### config.mk
export PLATFORM = ihp-sg13g2
export DESIGN_NAME = ps2_kbd_controller
export DESIGN_NICKNAME = d
export VERILOG_FILES = /design/src/rtl/ps2_kbd_controller.sv
export SDC_FILE = /design/constraint.sdc
export NUM_CORES = 1
export LEC_CHECK = 0
export BUFFER_PORTS_ARGS = -buffer_cell sg13g2_buf_2
export CAP_MARGIN = 25
export CORE_AREA = 20 20 177 180
export DETAILED_ROUTE_END_ITERATION = 12
export DIE_AREA = 0 0 197 200
export PLACE_DENSITY = 0.56
export SLEW_MARGIN = 20
export SYNTH_ARGS = -nofsm -noshare
export SYNTH_HDL_FRONTEND = slang
export SYNTH_SLANG_ARGS = --single-unit
### constraint.sdc
create_clock -name clk -period 1.45 [get_ports clk]
set_input_delay 0.145 -clock clk [delete_from_list [all_inputs] [get_ports clk]]
set_output_delay 0.145 -clock clk [all_outputs]
set_load 0.1 [all_outputs]
### src/rtl/ps2_kbd_controller.sv
// PS/2 scan-code sequencer: folds E0/F0 prefixes into key events, buffers them in a FWFT FIFO.
// Define PS2_KBD_TIMEOUT_EN to abandon a pending prefix after TIMEOUT_CYC idle cycles.
module ps2_kbd_controller #(
    parameter int DEPTH       = 8,
    parameter int TIMEOUT_CYC = 32000
) (
    input  logic       clk,
    input  logic       rst,
    input  logic       enable,
    input  logic [7:0] rx_data,
    input  logic       rx_valid,
    output logic       rx_enable,
    output logic [9:0] ev_data,
    output logic       ev_empty,
    input  logic       ev_rd,
    output logic [6:0] ev_count,
    output logic [7:0] status_code,
    output logic       status_strobe,
    output logic       overflow,
    input  logic       clr_ovf
);

    localparam int AW = $clog2(DEPTH);

    if (DEPTH < 2 || DEPTH > 64 || (DEPTH & (DEPTH - 1)) != 0 || TIMEOUT_CYC < 2) begin : g_bad_params
        $error("ps2_kbd_controller: illegal DEPTH or TIMEOUT_CYC");
    end

    typedef enum logic [1:0] {IDLE, PRE_E0, PRE_F0, PRE_E0F0} state_t;

    state_t        state_q, state_d;
    logic          rx_valid_q;
    logic          rx_enable_q;
    logic [7:0]    status_code_q, status_code_d;
    logic          status_strobe_q, status_strobe_d;
    logic          overflow_q, overflow_d;
    logic [6:0]    count_q, count_d;
    logic [AW-1:0] wr_ptr_q, rd_ptr_q;
    logic [9:0]    mem_q [DEPTH];

    logic       accept, full, empty, pop, push_req, push_ok, ovf_set, tmo_hit;
    logic [9:0] push_ev;

    assign accept = enable & rx_valid & ~rx_valid_q;
    assign full   = (count_q == 7'(DEPTH));
    assign empty  = (count_q == 7'd0);
    assign pop    = ev_rd & ~empty;

    function automatic logic is_status(input logic [7:0] b);
        case (b)
            8'hAA, 8'hFC, 8'hFA, 8'hEE, 8'hFE, 8'h00, 8'hFF: is_status = 1'b1;
            default:                                         is_status = 1'b0;
        endcase
    endfunction

`ifdef PS2_KBD_TIMEOUT_EN
    localparam int TW = $clog2(TIMEOUT_CYC);
    logic [TW-1:0] tmo_q;

    assign tmo_hit = (state_q != IDLE) && (tmo_q == TW'(TIMEOUT_CYC - 1));

    always_ff @(posedge clk) begin
        if (rst || accept || !enable || state_q == IDLE) begin
            tmo_q <= '0;
        end else if (!tmo_hit) begin
            tmo_q <= tmo_q + 1'b1;
        end
    end
`else
    assign tmo_hit = 1'b0;
`endif

    always_comb begin
        state_d         = state_q;
        push_req        = 1'b0;
        push_ev         = '0;
        status_code_d   = status_code_q;
        status_strobe_d = 1'b0;
        if (!enable) begin
            state_d = IDLE;
        end else if (accept) begin
            case (state_q)
                IDLE: begin
                    if (rx_data == 8'hE0) begin
                        state_d = PRE_E0;
                    end else if (rx_data == 8'hF0) begin
                        state_d = PRE_F0;
                    end else if (is_status(rx_data)) begin
                        status_code_d   = rx_data;
                        status_strobe_d = 1'b1;
                    end else begin
                        push_req = 1'b1;
                        push_ev  = {2'b00, rx_data};
                    end
                end
                PRE_E0: begin
                    if (rx_data == 8'hF0) begin
                        state_d = PRE_E0F0;
                    end else if (rx_data != 8'hE0) begin
                        state_d  = IDLE;
                        push_req = 1'b1;
                        push_ev  = {2'b10, rx_data};
                    end
                end
                PRE_F0: begin
                    state_d  = IDLE;
                    push_req = (rx_data != 8'hE0) && (rx_data != 8'hF0);
                    push_ev  = {2'b01, rx_data};
                end
                default: begin
                    state_d  = IDLE;
                    push_req = (rx_data != 8'hE0) && (rx_data != 8'hF0);
                    push_ev  = {2'b11, rx_data};
                end
            endcase
        end else if (tmo_hit) begin
            state_d = IDLE;
        end
        // An event that cannot be stored abandons whatever sequence was in flight.
        if (push_req && full && !pop) begin
            state_d = IDLE;
        end
    end

    assign push_ok    = push_req & (~full | pop);
    assign ovf_set    = push_req & full & ~pop;
    assign overflow_d = (overflow_q & ~clr_ovf) | ovf_set;

    always_comb begin
        count_d = count_q;
        case ({push_ok, pop})
            2'b10:   count_d = count_q + 7'd1;
            2'b01:   count_d = count_q - 7'd1;
            default: count_d = count_q;
        endcase
    end

    always_ff @(posedge clk) begin
        if (rst) begin
            state_q         <= IDLE;
            rx_valid_q      <= 1'b0;
            rx_enable_q     <= 1'b0;
            status_code_q   <= 8'h00;
            status_strobe_q <= 1'b0;
            overflow_q      <= 1'b0;
            count_q         <= '0;
            wr_ptr_q        <= '0;
            rd_ptr_q        <= '0;
        end else begin
            state_q         <= state_d;
            rx_valid_q      <= rx_valid;
            rx_enable_q     <= enable & ~full;
            status_code_q   <= status_code_d;
            status_strobe_q <= status_strobe_d;
            overflow_q      <= overflow_d;
            count_q         <= count_d;
            if (push_ok) wr_ptr_q <= wr_ptr_q + 1'b1;
            if (pop)     rd_ptr_q <= rd_ptr_q + 1'b1;
        end
    end

    // Storage is never reset; the head is masked to zero while empty.
    always_ff @(posedge clk) begin
        if (push_ok) mem_q[wr_ptr_q] <= push_ev;
    end

    assign rx_enable     = rx_enable_q;
    assign ev_empty      = empty;
    assign ev_data       = empty ? 10'h000 : mem_q[rd_ptr_q];
    assign ev_count      = count_q;
    assign status_code   = status_code_q;
    assign status_strobe = status_strobe_q;
    assign overflow      = overflow_q;

endmodule
==> summary.txt, run 1 <==
Run status
  • Status: finished with violations
  • Failing checks: max-fanout violations

STA
  • FMAX: ~0.73 GHz
  • Worst hold slack: approximately 32 ps
  • Slew headroom: a little over four fifths
  • Crit share post-route: 94.34%
  • Final critical-path required period: roughly 1400 ps
  • Clock skew: around 9 ps
  • Setup ws final: just over 80 ps
  • Final setup violation count: 0
  • Max-fanout violation count: 1
  • Hold Violations, Final: 0
  • Fin. max-slew vios: 0
  • Slew @ Worst Pin: around 420 ps
  • RSZ-0062 raised after global routing: true

Setup path
  • Crit Path Class: flip-flop to primary output
  • Critical Path End Type: primary output
  • Required time of the critical path: roughly 1300 ps
  • Crit path launch type: flip-flop
  • Worst R2R Start: ev_count[5]$_SDFFE_PP0P_
  • Crit Path Max Fanout: 6
  • Worst Path Arrival: 1220 ps

Place
  • Detailed placer's ending HPWL: 13300 um
  • Dpl ws: -44.60 ps
  • Placer Congestion: between 0.5 and 0.6
  • Cell total after placement: between 600 and 700
  • Port Buf Inserts: between 40 and 50
  • Cell Area, Placed: about 12000 um^2

Die
  • Chip width: 197 um
  • Die H: roughly 200 um
  • Tap cells: 0
  • CORE AREA: ~24000 um^2
  • Initial core utilization: around two fifths
  • Die area: ~39000 um^2
  • Top Ports: 43
  • Row count: between 40 and 50

Routing
  • WL final: 16890 um
  • Antenna Violating Nets Remaining: 0
  • Via Count: ~3600
  • Initial DRC Count: 150
  • Via-to-Cell Ratio: 5.491
  • DR WL/cell: approximately 26 um
  • DRT Pass-1 Iters: 4
  • DRC viols: 0

Final layout
  • Area Growth Syn to Fin: 24.96%
  • Finished Layout Cells: 656
  • Share of post-route cells with drive strength above 1: approximately a fifth
  • Design Area, Final: approximately 13000 um^2
  • N_diodes: 0
  • Final nets: 657
  • Filler cell count: 1291

Global routing
  • Antenna violations before repair: 0
  • Total track usage: 6.027%
  • First-pass GRT wire length: ~27000 um
  • Vias in the first global route: slightly above 4000
  • GRT overflow: 0
  • Largest net degree at the start of global routing: 17

Synth
  • Most common cell in the netlist: dfrbpq_1
  • Post-Syn Instances: between 400 and 500
  • Post-synthesis mux area share: around 24%
  • Syn Std Cell Area: ~10000 um^2
  • Synth top area share: about 53%
  • Post-synthesis sequential area ratio: between 50% and 60%
  • Synth unique cells: 33
  • Area leader, netlist: dfrbpq_1
  • FF+latch count, synth: between 100 and 150
  • Main combinational cell family by area after synthesis: multiplexers
  • Post-synthesis simple-gate area fraction: about an eighth
  • Ys Warns: 1
  • Top_reg_cell synth: dfrbpq_1
  • Most instantiated cells after synthesis: dfrbpq_1, mux2_1, nand2_1
  • Avg Inst Size Synth: ~23 um^2
  • XOR/XNOR share of the synthesized area: less than 1%
  • Compound-gate portion of the synthesized area: 3.566%
  • Ranking of synthesized cells by area: dfrbpq_1, mux2_1, mux4_1

Clock network
  • Worst-Skew Late Latency: roughly 300 ps
  • Root Driver: buf_8
  • Clk pin slew, worst setup/hold paths: roughly 30 ps
  • Sink Count: 110
  • CTS buffer count: 17
  • CTS tree: built
  • CTS Buffer Depth: 2
  • CTS HTree Levels: 4

Pwr
  • Leakage power: approximately 810 nW
  • Cell Pwr Density: between 500 and 600 nW/um^2
  • VDD IR max: a little under 7000 uV

Worst hold path
  • HP Class: input pin to flip-flop
  • Hold path start: rst

Run
  • Total of max-cap violations: 0
==> final cells by class <==
class	count	area, um^2	area share [%]
Tie cell	110	798.3	6.279
Timing Repair Buffer	107	1410	11.09
Inverter	8	43.55	0.3425
Sequential cell	110	5405	42.51
Clock buffer	30	843.7	6.635
Clock inverter	2	10.89	0.08562
Multi-Input combinational cell	289	4204	33.06
==> routing by layer <==
layer | part of all wire, % | GRT usage [%] | up-vias | wire (um)
Metal1 | - | - | 1979 | -
Metal3 | 45 | 9.703 | 17 | 7682
Metal5 | 0 | 0 | - | 0
Metal2 | 54 | 15.04 | 1606 | 9072
Metal4 | 0.81 | 0 | 0 | 137
==> flip-flops by register name, summed over array words and instances, names as in the netlist, named ones only <==
register	flops
mem_q	80
status_code	8
ev_count	7
rd_ptr_q	3
wr_ptr_q	3
state_q	2
overflow	1
rx_enable	1
rx_valid_q	1
status_strobe	1
==> cells in the final DEF (no fill, tap or decap), types with 3 or more instances in the layout <==
master,n
nand4_1,7
and2_1,18
o21ai_1,8
nand3_1,6
a21oi_2,12
nor4_1,3
and3_1,3
inv_1,10
xor2_1,3
nand2_1,20
or2_1,6
nor2_1,18
tiehi,110
nand2_2,6
buf_4,7
mux4_1,20
nor4_2,3
nor3_1,10
a21o_1,3
buf_8,10
mux2_1,91
buf_2,46
nand2b_1,14
nor2b_1,13
buf_16,25
buf_1,48
dfrbpq_1,101
mux2_2,3
dfrbpq_2,9
a21oi_1,13
nand3b_1,3
==> repair_timing <==
item                       4_1_cts  5_1_grt
setup endpoints to repair       11       17
hold buffers                     1        0
gates resized for setup          7       10
hold endpoints to repair         1        0
setup buffers                    1        5
pin swaps                        0        8
==> path summary, 6_finish.rpt <==
check	to	slack [ps]	cells past startpoint
setup / recovery	ev_data[6]	80	6
hold / removal	overflow$_SDFF_PP0_	30	2
setup reg to reg	mem_q[3][8]$_DFFE_PP_	120	7
hold reg to reg	status_code[3]$_SDFFE_PP0P_	300	2
==> critical path, stage by stage, from the launching register on <==
cell and delay (ps):
dfrbpq_2 200, buf_8 90, buf_16 80, mux4_1 240, nand2_2 70, a21oi_2 120, buf_16 120
==> where the power goes <==
group | internal [mW] | switching [mW] | total (mW)
registers | 4.23 | 0.0528 | 4.28
clock network | 1.76 | 0.877 | 2.63
logic | 0.305 | 0.368 | 0.673
==> kinds of logic (layout without fill, tap and decap cells) <==
| kind of cell | Yosys count | in the layout |
|---|---|---|
| AND/OR/NAND/NOR | 134 | 134 |
| multiplexers | 114 | 114 |
| flip-flops | 110 | 110 |
| buffers and inverters | 51 | 147 |
| AO/OA/AOI/OAI | 37 | 37 |
| XOR/XNOR | 4 | 4 |
| other | 1 | 110 |
==> metrics by stage <==
step | total power [mW] | TNS, ps | utilization (%)
2_1_floorplan | 4.772 | 0 | -
3_3_place_gp | 4.967 | -14.78 | 48.26
3_5_place_dp | 4.976 | -227.7 | 48.26
4_1_cts | 7.642 | 0 | 52.05
5_1_grt | 7.815 | -11.92 | 52.43
6_report | 7.587 | 0 | 52.43
Power figures use the tool's default switching activity.
==> run 2, diff against run 1 <==
Settings changed: BUFFER_PORTS_ARGS -buffer_cell sg13g2_buf_2 to -buffer_cell sg13g2_buf_4, CTS_BUF_LIST from default to sg13g2_buf_4 sg13g2_buf_8.
==> summary.txt, run 2 (same netlist as run 1, synthesis figures left out) <==
Worst hold path
  • HP Class: input pin to flip-flop

Run
  • Total of max-cap violations: 0

STA
  • Hold Violations, Final: 0
  • Fin. max-slew vios: 0
  • FMAX: 0.7454 GHz
  • Slew @ Worst Pin: around 430 ps
  • Clock skew: between 4 and 5 ps
  • Final critical-path required period: 1342 ps
  • RSZ-0062 raised after global routing: false
  • Worst hold slack: about 60 ps
  • Max-fanout violation count: 1
  • Setup_tns: 0 ps
  • Slew headroom: ~83%
  • Crit share post-route: 92.53%
  • Final setup violation count: 0

Clock network
  • Worst-Skew Late Latency: 240 ps
  • CTS tree: built
  • Clk pin slew, worst setup/hold paths: about 40 ps
  • Root Driver: buf_8
  • CTS buffer count: 17
  • CTS HTree Levels: 4
  • Sink Count: 110
  • CTS Buffer Depth: 2

Final layout
  • Area Growth Syn to Fin: 18.31%
  • Commonest non-fill, non-tap cells in the layout: tiehi, dfrbpq_1, mux2_1
  • Largest register FFs: 80
  • Final nets: between 600 and 700
  • Commonest non-fill, non-tap cell in the layout: tiehi
  • Filler cell count: roughly 1400
  • Share of post-route cells with drive strength above 1: between 10% and 20%
  • Finished Core Util: 49.64%
  • Largest Register: mem_q
  • N_diodes: 0

Place
  • Detailed placer's ending HPWL: 12900 um
  • Placer Congestion: a little over 0.5
  • Port Buf Inserts: 42

Die
  • Row count: 41
  • Die area: between 30000 and 40000 um^2
  • CORE AREA: 24250 um^2
  • Top Ports: 43
  • Chip width: 197 um
  • Initial core utilization: roughly two fifths
  • Die H: approximately 200 um
  • Tap cells: 0

Global routing
  • GRT overflow: 0
  • Metal2 Track Usage GR: ~14%
  • Largest net degree at the start of global routing: 17
  • Most Crowded Layer GR: Metal2
  • Total track usage: under 10%
  • Metal4 Resource Use GR: 0%
  • Vias in the first global route: roughly 3900
  • Antenna violations before repair: 0
  • First-pass GRT wire length: 26160 um
  • Metal3 Track Usage GR: under 10%

Routing
  • Via-to-Cell Ratio: ~5.5
  • Via Count: 3549
  • Antenna Violating Nets Remaining: 0
  • DR WL/cell: 26.28 um
  • WL final: about 17000 um
  • WL Metal2: 8978 um
  • DRT Pass-1 Iters: 4
  • Metal4 wire length: about 130 um
  • Metal3 wire len: 7819 um
  • Initial DRC Count: roughly 150
  • DRC viols: 0

Setup path
  • Crit Path Max Fanout: 7
  • Critical Path End Type: primary output
  • Crit Path Class: flip-flop to primary output
  • Reg-to-reg slack, setup: ~120 ps
  • Required time of the critical path: roughly 1300 ps
  • Crit path launch type: flip-flop
  • Worst Path Arrival: between 1000 and 1500 ps

Run status
  • Status: finished with violations
  • Failing checks: max-fanout violations

Pwr
  • Pwr Total: 6.541 mW
  • VDD IR max: 6300 uV
  • Cell Pwr Density: 543.4 nW/um^2
  • Leakage power: between 800 and 900 nW
run 2: cell type report:
cell class / instances / area [um^2] / share of cell area (%)
sequential: 110 / 5401 / 44.87
multi-input combinational: 289 / 4195 / 34.85
timing repair buffer: 95 / 1118 / 9.284
tie: 110 / 798.3 / 6.632
clock buffer: 17 / 401.0 / 3.331
clock inverter: 15 / 81.65 / 0.6782
inverter: 8 / 43.55 / 0.3617
run 2: worst paths after layout:
kind / from / to / cells past startpoint
max reg2reg: ev_count[5]$_SDFFE_PP0P_ / mem_q[7][3]$_DFFE_PP_ / 7
max: flip-flop / ev_data[8] / 5
min reg2reg: mem_q[3][2]$_DFFE_PP_ / mem_q[3][2]$_DFFE_PP_ / 1
min: rx_valid / rx_valid_q$_SDFF_PP0_ / 2
run 2: report_power, final:
part	internal (mW)	switching, mW	total (mW)
combinational	0.263	0.365	0.628
clock	0.887	0.760	1.65
sequential	4.22	0.0444	4.27
total	5.37	1.17	6.54
run 2: layer usage:
metal / share of wire, % / vias up
Metal1: - / 1945
Metal2: 53 / 1588
Metal3: 46 / 16
Metal4: 0.75 / 0
Metal5: 0 / -
run 2: repair_timing:
action,CTS,global route
cloned,0,0
pin swaps,1,2
endpoints found under the setup margin,11,31
setup buffers,2,1
hold buffers,0,0
gates resized for setup,5,10
endpoints found under the hold margin,0,0
run 2: worst max-delay path, cell delays in order (launching register included):
cell and delay, ps:
dfrbpq_1 210, buf_1 240, mux4_1 180, nand2_1 80, a21oi_2 70, buf_4 170
run 2: metrics by stage:
stage / area [um^2] / instances / setup WS, ps
5_1_grt: 12040 / 644 / 0.8413
3_5_place_dp: 11450 / 609 / 0.9985
2_1_floorplan: 11040 / 560 / 32.03
3_3_place_gp: 11450 / 609 / 42.69
6_report: 12040 / 644 / 108.4
4_1_cts: 11980 / 643 / 9.530
==> run 3, diff against run 2 <==
Settings changed: CAP_MARGIN 25 to 20, GPL_TIMING_DRIVEN from default to 0.
==> summary.txt, run 3 (same netlist as run 1, synthesis figures left out) <==
Run status
  • Status: finished with violations
  • Failing checks: max-fanout violations

Setup path
  • Critical Path End Type: flip-flop
  • Crit Path Max Fanout: 8
  • Worst Path Arrival: roughly 1500 ps
  • Crit Path Class: flip-flop to flip-flop
  • Required time of the critical path: about 1600 ps
  • Crit path launch type: flip-flop

STA
  • Worst hold slack: roughly 63 ps
  • Fin. max-slew vios: 0
  • Slew headroom: a little under nine tenths
  • RSZ-0062 raised after global routing: false
  • Clock skew: between 4 and 5 ps
  • FMAX: around 0.73 GHz
  • Final critical-path required period: 1367 ps
  • Slew @ Worst Pin: approximately 360 ps
  • Final setup violation count: 0
  • Setup_tns: 0 ps
  • Crit share post-route: 94.26%
  • Hold Violations, Final: 0
  • Max-fanout violation count: 1

Clock network
  • Root Driver: buf_8
  • Worst-Skew Late Latency: 240 ps
  • CTS tree: built
  • Clk pin slew, worst setup/hold paths: roughly 40 ps
  • CTS Hold Buffers Added: 0
  • CTS Buffer Depth: 2
  • CTS buffer count: 17
  • Sink Count: 110
  • CTS HTree Levels: 4

Worst hold path
  • HP Class: input pin to flip-flop

Routing
  • Initial DRC Count: 98
  • DR WL/cell: between 20 and 30 um
  • Via-to-Cell Ratio: 5.631
  • DRT Pass-1 Iters: 4
  • Antenna Violating Nets Remaining: 0
  • WL final: approximately 19000 um
  • Via Count: about 3700
  • DRC viols: 0

Pwr
  • Pwr Total: 6.673 mW
  • Leakage power: slightly above 800 nW
  • Cell Pwr Density: 524.7 nW/um^2
  • VDD IR max: approximately 8300 uV

Final layout
  • Commonest non-fill, non-tap cells in the layout: tiehi, dfrbpq_1, mux2_1
  • Commonest non-fill, non-tap cell in the layout: tiehi
  • Design Area, Final: between 10000 and 15000 um^2
  • Area Growth Syn to Fin: 24.98%
  • Share of post-route cells with drive strength above 1: between 20 and 25%
  • Finished Layout Cells: around 660
  • Final nets: about 660
  • N_diodes: 0
  • Largest Register: mem_q
  • Largest register FFs: 80

Global routing
  • GRT overflow: 0
  • First-pass GRT wire length: 29140 um
  • Largest net degree at the start of global routing: 17
  • Total track usage: 6.753%
  • Vias in the first global route: between 4000 and 5000
  • Antenna violations before repair: 0

Place
  • Cell total after placement: 621
  • Cell Area, Placed: around 12000 um^2
  • Port Buf Inserts: 38
  • Placer Congestion: a little over 0.5
  • Detailed placer's ending HPWL: about 15000 um

Die
  • CORE AREA: about 24000 um^2
  • Die area: between 30000 and 40000 um^2
  • Top Ports: between 40 and 50
  • Initial core utilization: between 40% and 50%
  • Tap cells: 0
  • Die H: 200 um
  • Row count: 41
  • Chip width: a little under 200 um

Run
  • Total of max-cap violations: 0
## run 3: cell types whose count changed in the layout (fill, tap and decap cells not counted), moves of 4 or more
cell / change
nor3_2: +4
nor3_1: -4
buf_1: -10
buf_8: +31
buf_4: -5
## run 3: per-stage QoR
| step | setup WS (ps) | utilization, % |
|---|---|---|
| global placement | -91.44 | 47.80 |
| global route | 2.068 | 52.44 |
| detailed placement | -473.0 | 48.49 |
| floorplan | 32.03 | - |
| finish | 83.18 | 52.44 |
| CTS | 1.245 | 51.66 |
## run 3: final timing paths
path,start,end,slack [ps],cells after the start
setup / recovery,ev_count[4]$_SDFFE_PP0P_,mem_q[5][1]$_DFFE_PP_,80,10
hold / removal,rx_valid,rx_valid_q$_SDFF_PP0_,60,2
setup reg to reg,ev_count[4]$_SDFFE_PP0P_,mem_q[5][1]$_DFFE_PP_,80,10
hold reg to reg,status_code[7]$_SDFFE_PP0P_,status_code[7]$_SDFFE_PP0P_,310,2
## run 3: worst max-delay path: stages (launching register included)
cell,delay [ps]
dfrbpq_2,200
buf_8,80
nor3_2,40
nand3_1,60
or2_1,80
buf_4,110
nand4_1,150
nor2_2,100
buf_8,100
buf_4,150
mux2_1,180
## run 3: metal layers
metal   part of all wire, %  up-vias  wire (um)  global-route usage, %
Metal5                    0        -          0                      0
Metal4                 0.45        0         86                      0
Metal3                   46       28       8824                  11.13
Metal2                   53     1709      10240                  16.51
Metal1                    -     1991          -                      -
## run 3: timing repair
action                                  CTS  global route
pin swaps                                 3             4
setup buffers                             6             6
gates resized for setup                  49            21
endpoints found under the setup margin   76            79
## run 3: area by class of cell
class,instances,area [um^2]
multi-input cells,289,4233
inverters,8,43.55
plain buffers,40,644.1
flip-flops and latches,110,5401
clock inverters,15,81.65
clock buffers,17,401.0
tie cells,110,798.3
repair buffers,73,1114
fillers,1312,11530
## run 3: report_power, final
| group | internal [mW] | switching (mW) | total, mW |
|---|---|---|---|
| sequential | 4.22 | 0.0397 | 4.26 |
| combinational | 0.356 | 0.411 | 0.767 |
| clock | 0.887 | 0.757 | 1.64 |
